### src/rtl/mdu_ctrl_pkg.sv
// ---------------------------------------------------------------------------
// mdu_ctrl_pkg
// Shared types and constants for the multiply/divide unit controller.
//   mdu_op_t    : operation encoding carried on the 4-bit op field
//   mdu_state_t : controller FSM states
//   MDU_WIDTH, MDU_DIV_ITERS : datapath width and divider iteration count
//   mdu_mag()   : magnitude of a 32-bit operand, optionally treated as signed
// Optional feature macro: MDU_MADD_EN (adds the MUL_ACC state).
// ---------------------------------------------------------------------------
package mdu_ctrl_pkg;

    localparam int MDU_WIDTH     = 32;
    localparam int MDU_DIV_ITERS = 32;

    typedef enum logic [3:0] {
        MDU_NOP   = 4'd0,
        MDU_MULT  = 4'd1,
        MDU_MULTU = 4'd2,
        MDU_DIV   = 4'd3,
        MDU_DIVU  = 4'd4,
        MDU_MTHI  = 4'd5,
        MDU_MTLO  = 4'd6,
        MDU_MADD  = 4'd7,
        MDU_MADDU = 4'd8,
        MDU_MSUB  = 4'd9,
        MDU_MSUBU = 4'd10
    } mdu_op_t;

    typedef enum logic [2:0] {
        ST_IDLE    = 3'd0,
        ST_MUL_PP  = 3'd1,
        ST_MUL_SUM = 3'd2,
        ST_DIV_RUN = 3'd3,
        ST_DIV_FIX = 3'd4
`ifdef MDU_MADD_EN
        ,
        ST_MUL_ACC = 3'd5
`endif
    } mdu_state_t;

    // Absolute value when sgn is set, raw value otherwise. The most negative
    // input maps to 0x80000000, which is its correct unsigned magnitude.
    function automatic logic [31:0] mdu_mag(input logic [31:0] v, input logic sgn);
        return (sgn && v[31]) ? (32'd0 - v) : v;
    endfunction

endpackage

### src/rtl/mdu_ctrl_if.sv
// ---------------------------------------------------------------------------
// mdu_ctrl_if
// Request/result bundle between the execute stage and the MDU controller.
//   in_valid/in_ready : request handshake, op/a/b qualified by in_valid
//   flush             : abort any in-flight operation
//   busy              : !in_ready
//   out_valid, hi, lo : completion pulse and the HI/LO registers
//   dbg_state         : controller FSM state, for observation only
// Handshake: a request transfers on a rising edge where in_valid && in_ready
// && !flush. The requester holds op/a/b stable with in_valid high until that
// edge; in_valid raised while in_ready is low is simply not taken.
// out_valid is a single-cycle pulse with no back-pressure.
// ---------------------------------------------------------------------------
interface mdu_ctrl_if;
    import mdu_ctrl_pkg::*;

    logic        in_valid;
    logic        in_ready;
    logic [3:0]  op;
    logic [31:0] a;
    logic [31:0] b;
    logic        flush;
    logic        busy;
    logic        out_valid;
    logic [31:0] hi;
    logic [31:0] lo;
    mdu_state_t  dbg_state;

    modport master (
        output in_valid, op, a, b, flush,
        input  in_ready, busy, out_valid, hi, lo, dbg_state
    );

    modport slave (
        input  in_valid, op, a, b, flush,
        output in_ready, busy, out_valid, hi, lo, dbg_state
    );

endinterface

### src/rtl/mdu_div_step.sv
// ---------------------------------------------------------------------------
// mdu_div_step
// One combinational restoring-division step.
//   rem_i, quo_i, divisor_i : current partial remainder, dividend/quotient
//                             shift register and divisor
//   rem_o, quo_o            : values after shifting {rem,quo} left by one and
//                             conditionally subtracting the divisor
// ---------------------------------------------------------------------------
module mdu_div_step (
    input  logic [31:0] rem_i,
    input  logic [31:0] quo_i,
    input  logic [31:0] divisor_i,
    output logic [31:0] rem_o,
    output logic [31:0] quo_o
);

    logic [32:0] shifted;
    logic [32:0] diff;
    logic        fits;

    // The shifted remainder can reach 33 bits, so compare in 33 bits; no
    // borrow out of the subtraction means the divisor fits.
    assign shifted = {rem_i, quo_i[31]};
    assign diff    = shifted - {1'b0, divisor_i};
    assign fits    = ~diff[32];

    assign rem_o = fits ? diff[31:0] : shifted[31:0];
    assign quo_o = {quo_i[30:0], fits};

endmodule

### src/rtl/mdu_ctrl.sv
// ---------------------------------------------------------------------------
// mdu_ctrl
// Multiply/divide unit controller. Owns HI/LO, accepts one operation at a
// time and sequences either a two-stage 16x16 partial-product multiply or a
// 32-iteration restoring divide. HI/LO are written on the final edge and
// out_valid pulses in the following cycle.
// Ports:
//   clk    : rising-edge clock
//   reset  : synchronous, active-high
//   mdu    : mdu_ctrl_if slave (handshake, operands, flush, results, state)
// Parameters: WIDTH (only 32), DIV_ITERS (must equal WIDTH).
// Optional feature macro: MDU_MADD_EN enables MADD/MADDU/MSUB/MSUBU through
// an extra MUL_ACC state; without it those ops are accepted as NOPs.
// ---------------------------------------------------------------------------
module mdu_ctrl
    import mdu_ctrl_pkg::*;
#(
    parameter int WIDTH     = MDU_WIDTH,
    parameter int DIV_ITERS = MDU_DIV_ITERS
) (
    input  logic        clk,
    input  logic        reset,
    mdu_ctrl_if.slave   mdu
);

    localparam int         HALF     = WIDTH / 2;
    localparam logic [4:0] CNT_LAST = 5'(DIV_ITERS - 1);

    // ---- state -------------------------------------------------------------
    mdu_state_t  state_q, state_d;
    // opa/opb hold operand magnitudes; during a divide opa is the
    // dividend/quotient shift register and opb the divisor.
    logic [31:0] opa_q, opa_d;
    logic [31:0] opb_q, opb_d;
    logic        neg_q, neg_d;     // result (quotient) needs negation
    logic        rneg_q, rneg_d;   // remainder needs negation
    logic [31:0] p0_q, p0_d, p1_q, p1_d, p2_q, p2_d, p3_q, p3_d;
    logic [31:0] rem_q, rem_d;
    logic [4:0]  cnt_q, cnt_d;
    logic        out_valid_q, out_valid_d;
    logic [31:0] hi_q, hi_d;
    logic [31:0] lo_q, lo_d;
`ifdef MDU_MADD_EN
    logic        acc_q, acc_d;     // accumulate into HI/LO after the product
    logic        sub_q, sub_d;     // subtract rather than add
    logic [63:0] prod_q, prod_d;
`endif

    // ---- decode ------------------------------------------------------------
    mdu_op_t     op_e;
    logic        accept;
    logic        op_mul, op_div, op_signed;
`ifdef MDU_MADD_EN
    logic        op_acc, op_sub;
`endif

    assign op_e   = mdu_op_t'(mdu.op);
    assign accept = mdu.in_valid && (state_q == ST_IDLE) && !mdu.flush;

    // ---- datapath helpers ----------------------------------------------------
    logic [31:0] step_rem, step_quo;
    logic [63:0] mul_sum, mul_result;

    mdu_div_step u_div_step (
        .rem_i     (rem_q),
        .quo_i     (opa_q),
        .divisor_i (opb_q),
        .rem_o     (step_rem),
        .quo_o     (step_quo)
    );

    assign mul_sum = {32'd0, p0_q}
                   + {16'd0, p1_q, 16'd0}
                   + {16'd0, p2_q, 16'd0}
                   + {p3_q, 32'd0};
    assign mul_result = neg_q ? (64'd0 - mul_sum) : mul_sum;

    // ---- next state ----------------------------------------------------------
    always_comb begin
        state_d     = state_q;
        opa_d       = opa_q;
        opb_d       = opb_q;
        neg_d       = neg_q;
        rneg_d      = rneg_q;
        p0_d        = p0_q;
        p1_d        = p1_q;
        p2_d        = p2_q;
        p3_d        = p3_q;
        rem_d       = rem_q;
        cnt_d       = cnt_q;
        out_valid_d = 1'b0;
        hi_d        = hi_q;
        lo_d        = lo_q;
`ifdef MDU_MADD_EN
        acc_d       = acc_q;
        sub_d       = sub_q;
        prod_d      = prod_q;
        op_acc      = (op_e == MDU_MADD) || (op_e == MDU_MADDU) ||
                      (op_e == MDU_MSUB) || (op_e == MDU_MSUBU);
        op_sub      = (op_e == MDU_MSUB) || (op_e == MDU_MSUBU);
`endif
        op_mul      = (op_e == MDU_MULT) || (op_e == MDU_MULTU);
        op_div      = (op_e == MDU_DIV)  || (op_e == MDU_DIVU);
        op_signed   = (op_e == MDU_MULT) || (op_e == MDU_DIV);
`ifdef MDU_MADD_EN
        op_mul      = op_mul || op_acc;
        op_signed   = op_signed || (op_e == MDU_MADD) || (op_e == MDU_MSUB);
`endif

        case (state_q)
            ST_IDLE: begin
                if (accept) begin
                    if (op_e == MDU_MTHI) begin
                        hi_d = mdu.a;
                    end else if (op_e == MDU_MTLO) begin
                        lo_d = mdu.a;
                    end else if (op_mul || op_div) begin
                        opa_d  = mdu_mag(mdu.a, op_signed);
                        opb_d  = mdu_mag(mdu.b, op_signed);
                        neg_d  = op_signed && (mdu.a[31] ^ mdu.b[31]);
                        rneg_d = op_signed && mdu.a[31];
                        rem_d  = 32'd0;
                        cnt_d  = 5'd0;
                        state_d = op_div ? ST_DIV_RUN : ST_MUL_PP;
`ifdef MDU_MADD_EN
                        acc_d  = op_acc;
                        sub_d  = op_sub;
`endif
                    end
                end
            end

            ST_MUL_PP: begin
                p0_d    = opa_q[HALF-1:0]     * opb_q[HALF-1:0];
                p1_d    = opa_q[WIDTH-1:HALF] * opb_q[HALF-1:0];
                p2_d    = opa_q[HALF-1:0]     * opb_q[WIDTH-1:HALF];
                p3_d    = opa_q[WIDTH-1:HALF] * opb_q[WIDTH-1:HALF];
                state_d = ST_MUL_SUM;
            end

            ST_MUL_SUM: begin
`ifdef MDU_MADD_EN
                if (acc_q) begin
                    prod_d  = mul_result;
                    state_d = ST_MUL_ACC;
                end else
`endif
                begin
                    {hi_d, lo_d} = mul_result;
                    out_valid_d  = 1'b1;
                    state_d      = ST_IDLE;
                end
            end

`ifdef MDU_MADD_EN
            ST_MUL_ACC: begin
                {hi_d, lo_d} = sub_q ? ({hi_q, lo_q} - prod_q) : ({hi_q, lo_q} + prod_q);
                out_valid_d  = 1'b1;
                state_d      = ST_IDLE;
            end
`endif

            ST_DIV_RUN: begin
                rem_d = step_rem;
                opa_d = step_quo;
                cnt_d = cnt_q + 5'd1;
                if (cnt_q == CNT_LAST) begin
                    state_d = ST_DIV_FIX;
                end
            end

            ST_DIV_FIX: begin
                lo_d        = neg_q  ? (32'd0 - opa_q) : opa_q;
                hi_d        = rneg_q ? (32'd0 - rem_q) : rem_q;
                out_valid_d = 1'b1;
                state_d     = ST_IDLE;
            end

            default: begin
                state_d = ST_IDLE;
            end
        endcase

        // Flush overrides everything in flight, including the writing edge.
        if (mdu.flush && (state_q != ST_IDLE)) begin
            state_d     = ST_IDLE;
            hi_d        = hi_q;
            lo_d        = lo_q;
            out_valid_d = 1'b0;
        end
    end

    // ---- registers -----------------------------------------------------------
    always_ff @(posedge clk) begin
        if (reset) begin
            state_q     <= ST_IDLE;
            opa_q       <= 32'd0;
            opb_q       <= 32'd0;
            neg_q       <= 1'b0;
            rneg_q      <= 1'b0;
            p0_q        <= 32'd0;
            p1_q        <= 32'd0;
            p2_q        <= 32'd0;
            p3_q        <= 32'd0;
            rem_q       <= 32'd0;
            cnt_q       <= 5'd0;
            out_valid_q <= 1'b0;
            hi_q        <= 32'd0;
            lo_q        <= 32'd0;
`ifdef MDU_MADD_EN
            acc_q       <= 1'b0;
            sub_q       <= 1'b0;
            prod_q      <= 64'd0;
`endif
        end else begin
            state_q     <= state_d;
            opa_q       <= opa_d;
            opb_q       <= opb_d;
            neg_q       <= neg_d;
            rneg_q      <= rneg_d;
            p0_q        <= p0_d;
            p1_q        <= p1_d;
            p2_q        <= p2_d;
            p3_q        <= p3_d;
            rem_q       <= rem_d;
            cnt_q       <= cnt_d;
            out_valid_q <= out_valid_d;
            hi_q        <= hi_d;
            lo_q        <= lo_d;
`ifdef MDU_MADD_EN
            acc_q       <= acc_d;
            sub_q       <= sub_d;
            prod_q      <= prod_d;
`endif
        end
    end

    // ---- outputs -------------------------------------------------------------
    assign mdu.in_ready  = (state_q == ST_IDLE);
    assign mdu.busy      = (state_q != ST_IDLE);
    assign mdu.out_valid = out_valid_q;
    assign mdu.hi        = hi_q;
    assign mdu.lo        = lo_q;
    assign mdu.dbg_state = state_q;

endmodule

### src/flat_wrapper.sv
// flat-port wrapper written by rule: the top's interface ports become plain ports
module mdu_ctrl_flat import mdu_ctrl_pkg::*;
#(
    parameter int WIDTH     = MDU_WIDTH,
    parameter int DIV_ITERS = MDU_DIV_ITERS
)
  (clk, reset, mdu_in_valid, mdu_op, mdu_a, mdu_b, mdu_flush, mdu_in_ready, mdu_busy, mdu_out_valid, mdu_hi, mdu_lo, mdu_dbg_state);
  mdu_ctrl_if mdu_i ();
  input  logic clk;
  input  logic reset;
  input wire logic [$bits(mdu_i.in_valid)-1:0] mdu_in_valid;
  input wire logic [$bits(mdu_i.op)-1:0] mdu_op;
  input wire logic [$bits(mdu_i.a)-1:0] mdu_a;
  input wire logic [$bits(mdu_i.b)-1:0] mdu_b;
  input wire logic [$bits(mdu_i.flush)-1:0] mdu_flush;
  output wire logic [$bits(mdu_i.in_ready)-1:0] mdu_in_ready;
  output wire logic [$bits(mdu_i.busy)-1:0] mdu_busy;
  output wire logic [$bits(mdu_i.out_valid)-1:0] mdu_out_valid;
  output wire logic [$bits(mdu_i.hi)-1:0] mdu_hi;
  output wire logic [$bits(mdu_i.lo)-1:0] mdu_lo;
  output wire logic [$bits(mdu_i.dbg_state)-1:0] mdu_dbg_state;
  assign mdu_i.in_valid = mdu_in_valid;
  assign mdu_i.op = mdu_op;
  assign mdu_i.a = mdu_a;
  assign mdu_i.b = mdu_b;
  assign mdu_i.flush = mdu_flush;
  assign mdu_in_ready = mdu_i.in_ready;
  assign mdu_busy = mdu_i.busy;
  assign mdu_out_valid = mdu_i.out_valid;
  assign mdu_hi = mdu_i.hi;
  assign mdu_lo = mdu_i.lo;
  assign mdu_dbg_state = mdu_i.dbg_state;
  mdu_ctrl #(.WIDTH(WIDTH), .DIV_ITERS(DIV_ITERS)) u_core (.clk(clk), .reset(reset), .mdu(mdu_i));
endmodule
### config.mk
export PLATFORM = asap7
export DESIGN_NAME = mdu_ctrl_flat
export DESIGN_NICKNAME = d
export VERILOG_FILES = /design/src/rtl/mdu_ctrl_pkg.sv /design/src/rtl/mdu_ctrl_if.sv /design/src/rtl/mdu_div_step.sv /design/src/rtl/mdu_ctrl.sv /design/src/flat_wrapper.sv
export SDC_FILE = /design/constraint.sdc
export NUM_CORES = 2
export LEC_CHECK = 0
export ABC_AREA = 1
export BUFFER_PORTS_ARGS = -buffer_cell BUFx2_ASAP7_75t_R
export CORE_ASPECT_RATIO = 0.7
export CORE_UTILIZATION = 50
export CORNER = BC
export DETAILED_ROUTE_END_ITERATION = 8
export GPL_ROUTABILITY_DRIVEN = 0
export PLACE_DENSITY_LB_ADDON = 0.08
export RECOVER_POWER = 100
export SYNTH_ARGS = -nofsm -noshare
export SYNTH_HDL_FRONTEND = slang
export SYNTH_SLANG_ARGS = --single-unit
### constraint.sdc
# times in ps, capacitances in fF
create_clock -name clk -period 650 [get_ports clk]
set_input_delay 130 -clock clk [delete_from_list [all_inputs] [get_ports clk]]
set_output_delay 130 -clock clk [all_outputs]
set_load 5 [all_outputs]
==> run_results.csv <==
group,metric,value,unit
routing,via_count,67036,
hold_path,hold_start,"u_core.p3_q[6]$_SDFFE_PP0P_",
power,p_sw,784,uW
sta,finalSetupTns,-275,ps
grt,grt_pass1_wl,36900,um
grt,grt_remaining_overflow,0,
sta,min_period,671,ps
power,p_comb_share,31.9,%
synthesis,yosysTopAreaCellShare,18.7,%
worst_setup_path,path_max_fanout,5,
routing,drtAntennaViolNets,0,
power,p_seq_share,32.2,%
sta,fin_crit_sh,103,%
worst_setup_path,worstSetupStartpointType,"register",
final_layout,regArea,87.3,sq um
synthesis,ys_seq_area_share,10.2,%
synthesis,async_flop_share,0,%
hold_path,hp-class,"reg2reg",
synthesis,ys_types,43,
worst_setup_path,end_kind,"register",
synthesis,synth_compound_area_share,18.5,%
worst_setup_path,reg2regPathDepth,33,
cts,clock_sinks,299,
final_layout,fill_cells,9644,
placed_design,portBuffers,141,
status,violations,"setup timing",
final_layout,antenna_cells,0,
grt,grt_usage,16.1,%
synthesis,synth_simple_gate_area_share,26.4,%
synthesis,syn_nets,8837,
floorplanning,die_h,36.6,um
worst_setup_path,cp_common_cell,"AO21x1",
synthesis,synthTopCellsByCount,"1838 x INVx1, 1432 x NOR2x1, 782 x FAx1, 565 x XOR2x2, 477 x AO21x1",
sta,finalSetupViolations,23,
routing,dr.pass1.iters,4,
run,max_cap_violations,0,
floorplanning,die_w,51.4,um
worst_setup_path,r2r_end,"u_core.p2_q[30]$_SDFFE_PP0P_",
floorplanning,dieArea,0.00188,sq mm
synthesis,synth.most_common_cell,"INVx1",
sta,tightest_slew,309,ps
placed_design,pre_cts_ws,-39.3,ps
final_layout,nets,9458,
status,status,"complete, but fails checks",
synthesis,ys_top_cells_by_area,"FAx1 19%, NOR2x1 15%, XOR2x2 11%",
synthesis,synth_comb_area_leader,"simple AND/OR/NAND/NOR gates",
hold_path,holdPathEnd,"u_core.p3_q[6]$_SDFFE_PP0P_",
worst_setup_path,r2r_slack,-21,ps
final_layout,multi_input_area,660,sq um
worst_setup_path,crit_type,"reg2reg",
worst_setup_path,slowest_delay,50,ps
cts,clk_latency,73,ps
sta,drv_slew,0,
sta,timing.final.ws_setup,-20.9,ps
synthesis,avgSynthCellArea,0.107,sq um
sta,fmax,1490,MHz
power,cellPowerDensity,2440,mW/mm^2
routing,vias_per_cell,7.50,
worst_setup_path,slowest_stage,"DFFHQNx2",
routing,drt-total-wl,25600,um
cts,clockBufferDepth,3,
grt,grt_pass1_vias,58655,
synthesis,synth_area,856,sq um
floorplanning,core,0.00169,sq mm
cts,cts_tree,"done",
power,p_int,1.54,mW
floorplanning,start_util,50.5,%
placed_design,dp_cells,8735,
power,peakVddDrop,2.52,mV
synthesis,yosysWarnings,1,
cts,numCtsBuffers,20,
grt,grt_max_degree,99,
final_layout,areaGrowthSynthToFinish,11.0,%
power,power_leakage,762,nW
floorplanning,placementRows,127,
cts,root_buffer,"BUFx16f",
sta,worst_clock_skew,9.60,ps
routing,wl_per_cell,2.86,um
placed_design,dp_hpwl,22000,um
sta,slew_headroom,3.49,%
synthesis,ys.flop_type,"DFFHQNx1",
worst_setup_path,reg2reg_from,"u_core.opb_q[20]$_SDFFE_PP0P_",
synthesis,ys_seq_elements,299,
power,swShare,33.8,%
final_layout,drive_gt1_share,30.6,%
cts,htreeDepth,1,
routing,drtIter0Drc,1282,
cts,clk_pin_slew,14,ps
routing,drc,0,
synthesis,synth-xor-area-share,13.0,%
synthesis,syn_inst,7983,
sta,finalHoldViolCount,0,
worst_setup_path,worstPathArrival,730,ps
synthesis,synthAdderAreaFrac,18.9,%
sta,hold_slack,37.2,ps
floorplanning,io_pins,142,
hold_path,min_path_cells,1,
synthesis,yosys.area.top_type,"FAx1",
sta,rsz0062_at_grt,"true",
worst_setup_path,crit_required,709,ps
cts,holdBufCountCts,0,
final_layout,stdcell_count,8936,
power,p_clk_share,35.9,%
## through the flow
stage | area, sq um | power [mW] | utilization (%)
finish | 950 | 2.32 | 56.1
global route | 950 | 2.37 | 56.1
global placement | 916 | 1.48 | 54.1
detailed placement | 916 | 1.48 | 54.1
CTS | 939 | 2.30 | 55.4
floorplan | 862 | 1.32 | -
## layer usage
metal | track usage (%) | vias up | wire (um)
M6 | 0.212 | 2 | 57
M1 | - | 23585 | -
M4 | 8.33 | 337 | 4300
M3 | 28.9 | 4823 | 11100
M5 | 1.34 | 29 | 358
M7 | 0.0205 | - | 4
M2 | 40.4 | 38260 | 9730
## worst max path at each step
stage	from	end	slack, ps
2_1_floorplan	u_core.opb_q[1]$_SDFFE_PP0P_	u_core.p0_q[29]$_SDFFE_PP0P_	-29
3_3_place_gp	u_core.opb_q[6]$_SDFFE_PP0P_	u_core.p1_q[29]$_SDFFE_PP0P_	-32
3_5_place_dp	u_core.opb_q[6]$_SDFFE_PP0P_	u_core.p1_q[29]$_SDFFE_PP0P_	-39
4_1_cts	u_core.opa_q[5]$_SDFFE_PP0P_	u_core.p2_q[29]$_SDFFE_PP0P_	-20
5_1_grt	u_core.opb_q[20]$_SDFFE_PP0P_	u_core.p2_q[30]$_SDFFE_PP0P_	-42
6_report	u_core.opb_q[20]$_SDFFE_PP0P_	u_core.p2_q[30]$_SDFFE_PP0P_	-21
## repair_timing
| item | 4_1_cts | 5_1_grt |
|---|---|---|
| endpoints found under the setup margin | 26 | 45 |
| resized for setup | 66 | 73 |
| cloned | 1 | 2 |
| setup buffers | 71 | 95 |
| pin swaps | 107 | 207 |
## registers in the layout, indices dropped and copies added, names as in the netlist
register,count
u_core.mdu.hi,32
u_core.mdu.lo,32
u_core.opa_q,32
u_core.opb_q,32
u_core.p0_q,32
u_core.p1_q,32
u_core.p2_q,32
u_core.p3_q,32
u_core.rem_q,32
u_core.cnt_q,5
u_core.mdu.dbg_state,3
u_core.mdu.out_valid,1
u_core.neg_q,1
u_core.rneg_q,1
## cells by family (layout without fill, tap and decap cells)
group           Yosys count  count (layout)
flops                   299             299
buf+inv                2273            2908
compound gates         1471            1471
fa+ha+maj               795             795
xor+xnor                694             694
simple gates           2451            2451
## power groups by stage
stage	clock network, mW	logic (mW)	registers (mW)
finish	0.833	0.741	0.746
global placement	0	0.708	0.770
detailed placement	0	0.710	0.770
global route	0.858	0.762	0.746
CTS	0.835	0.721	0.747
floorplan	0	0.564	0.760
## layout by cell type (no fill, tap or decap), types with 55 or more instances in the layout
cell type,Yosys,layout
FAx1,782,782
AOI21x1,269,269
INVx1,1838,1829
NAND2x1,339,337
AND2x2,313,312
AND3x1,136,134
OAI21x1,181,181
BUFx6f,1,163
NOR2x2,12,63
DFFHQNx1,299,289
NAND3x1,55,55
NOR2x1,1432,1381
BUFx3,5,690
XOR2x2,565,565
XNOR2x2,129,129
BUFx2,415,140
OA21x2,321,321
AO21x1,477,474
OA211x2,71,71
## area by class of cell
| type | instances | share of cell area [%] |
|---|---|---|
| Multi-Input combinational cell | 5411 | 69.4 |
| Timing Repair Buffer | 1022 | 10.5 |
| Sequential cell | 299 | 9.19 |
| Inverter | 1850 | 8.56 |
| Clock buffer | 28 | 1.12 |
| Tap cell | 318 | 0.976 |
| Clock inverter | 8 | 0.244 |
## worst max-delay path: cells and delay by family (launching register included)
family	cells	cell delay (ps)
AND/OR/NAND/NOR	9	126
XOR/XNOR	5	117
adder cells (fa/ha/maj)	3	63
AO/OA/AOI/OAI	11	214
flip-flops	1	50
buffers and inverters	5	80
Note: power is estimated with default switching activity, not from simulation.
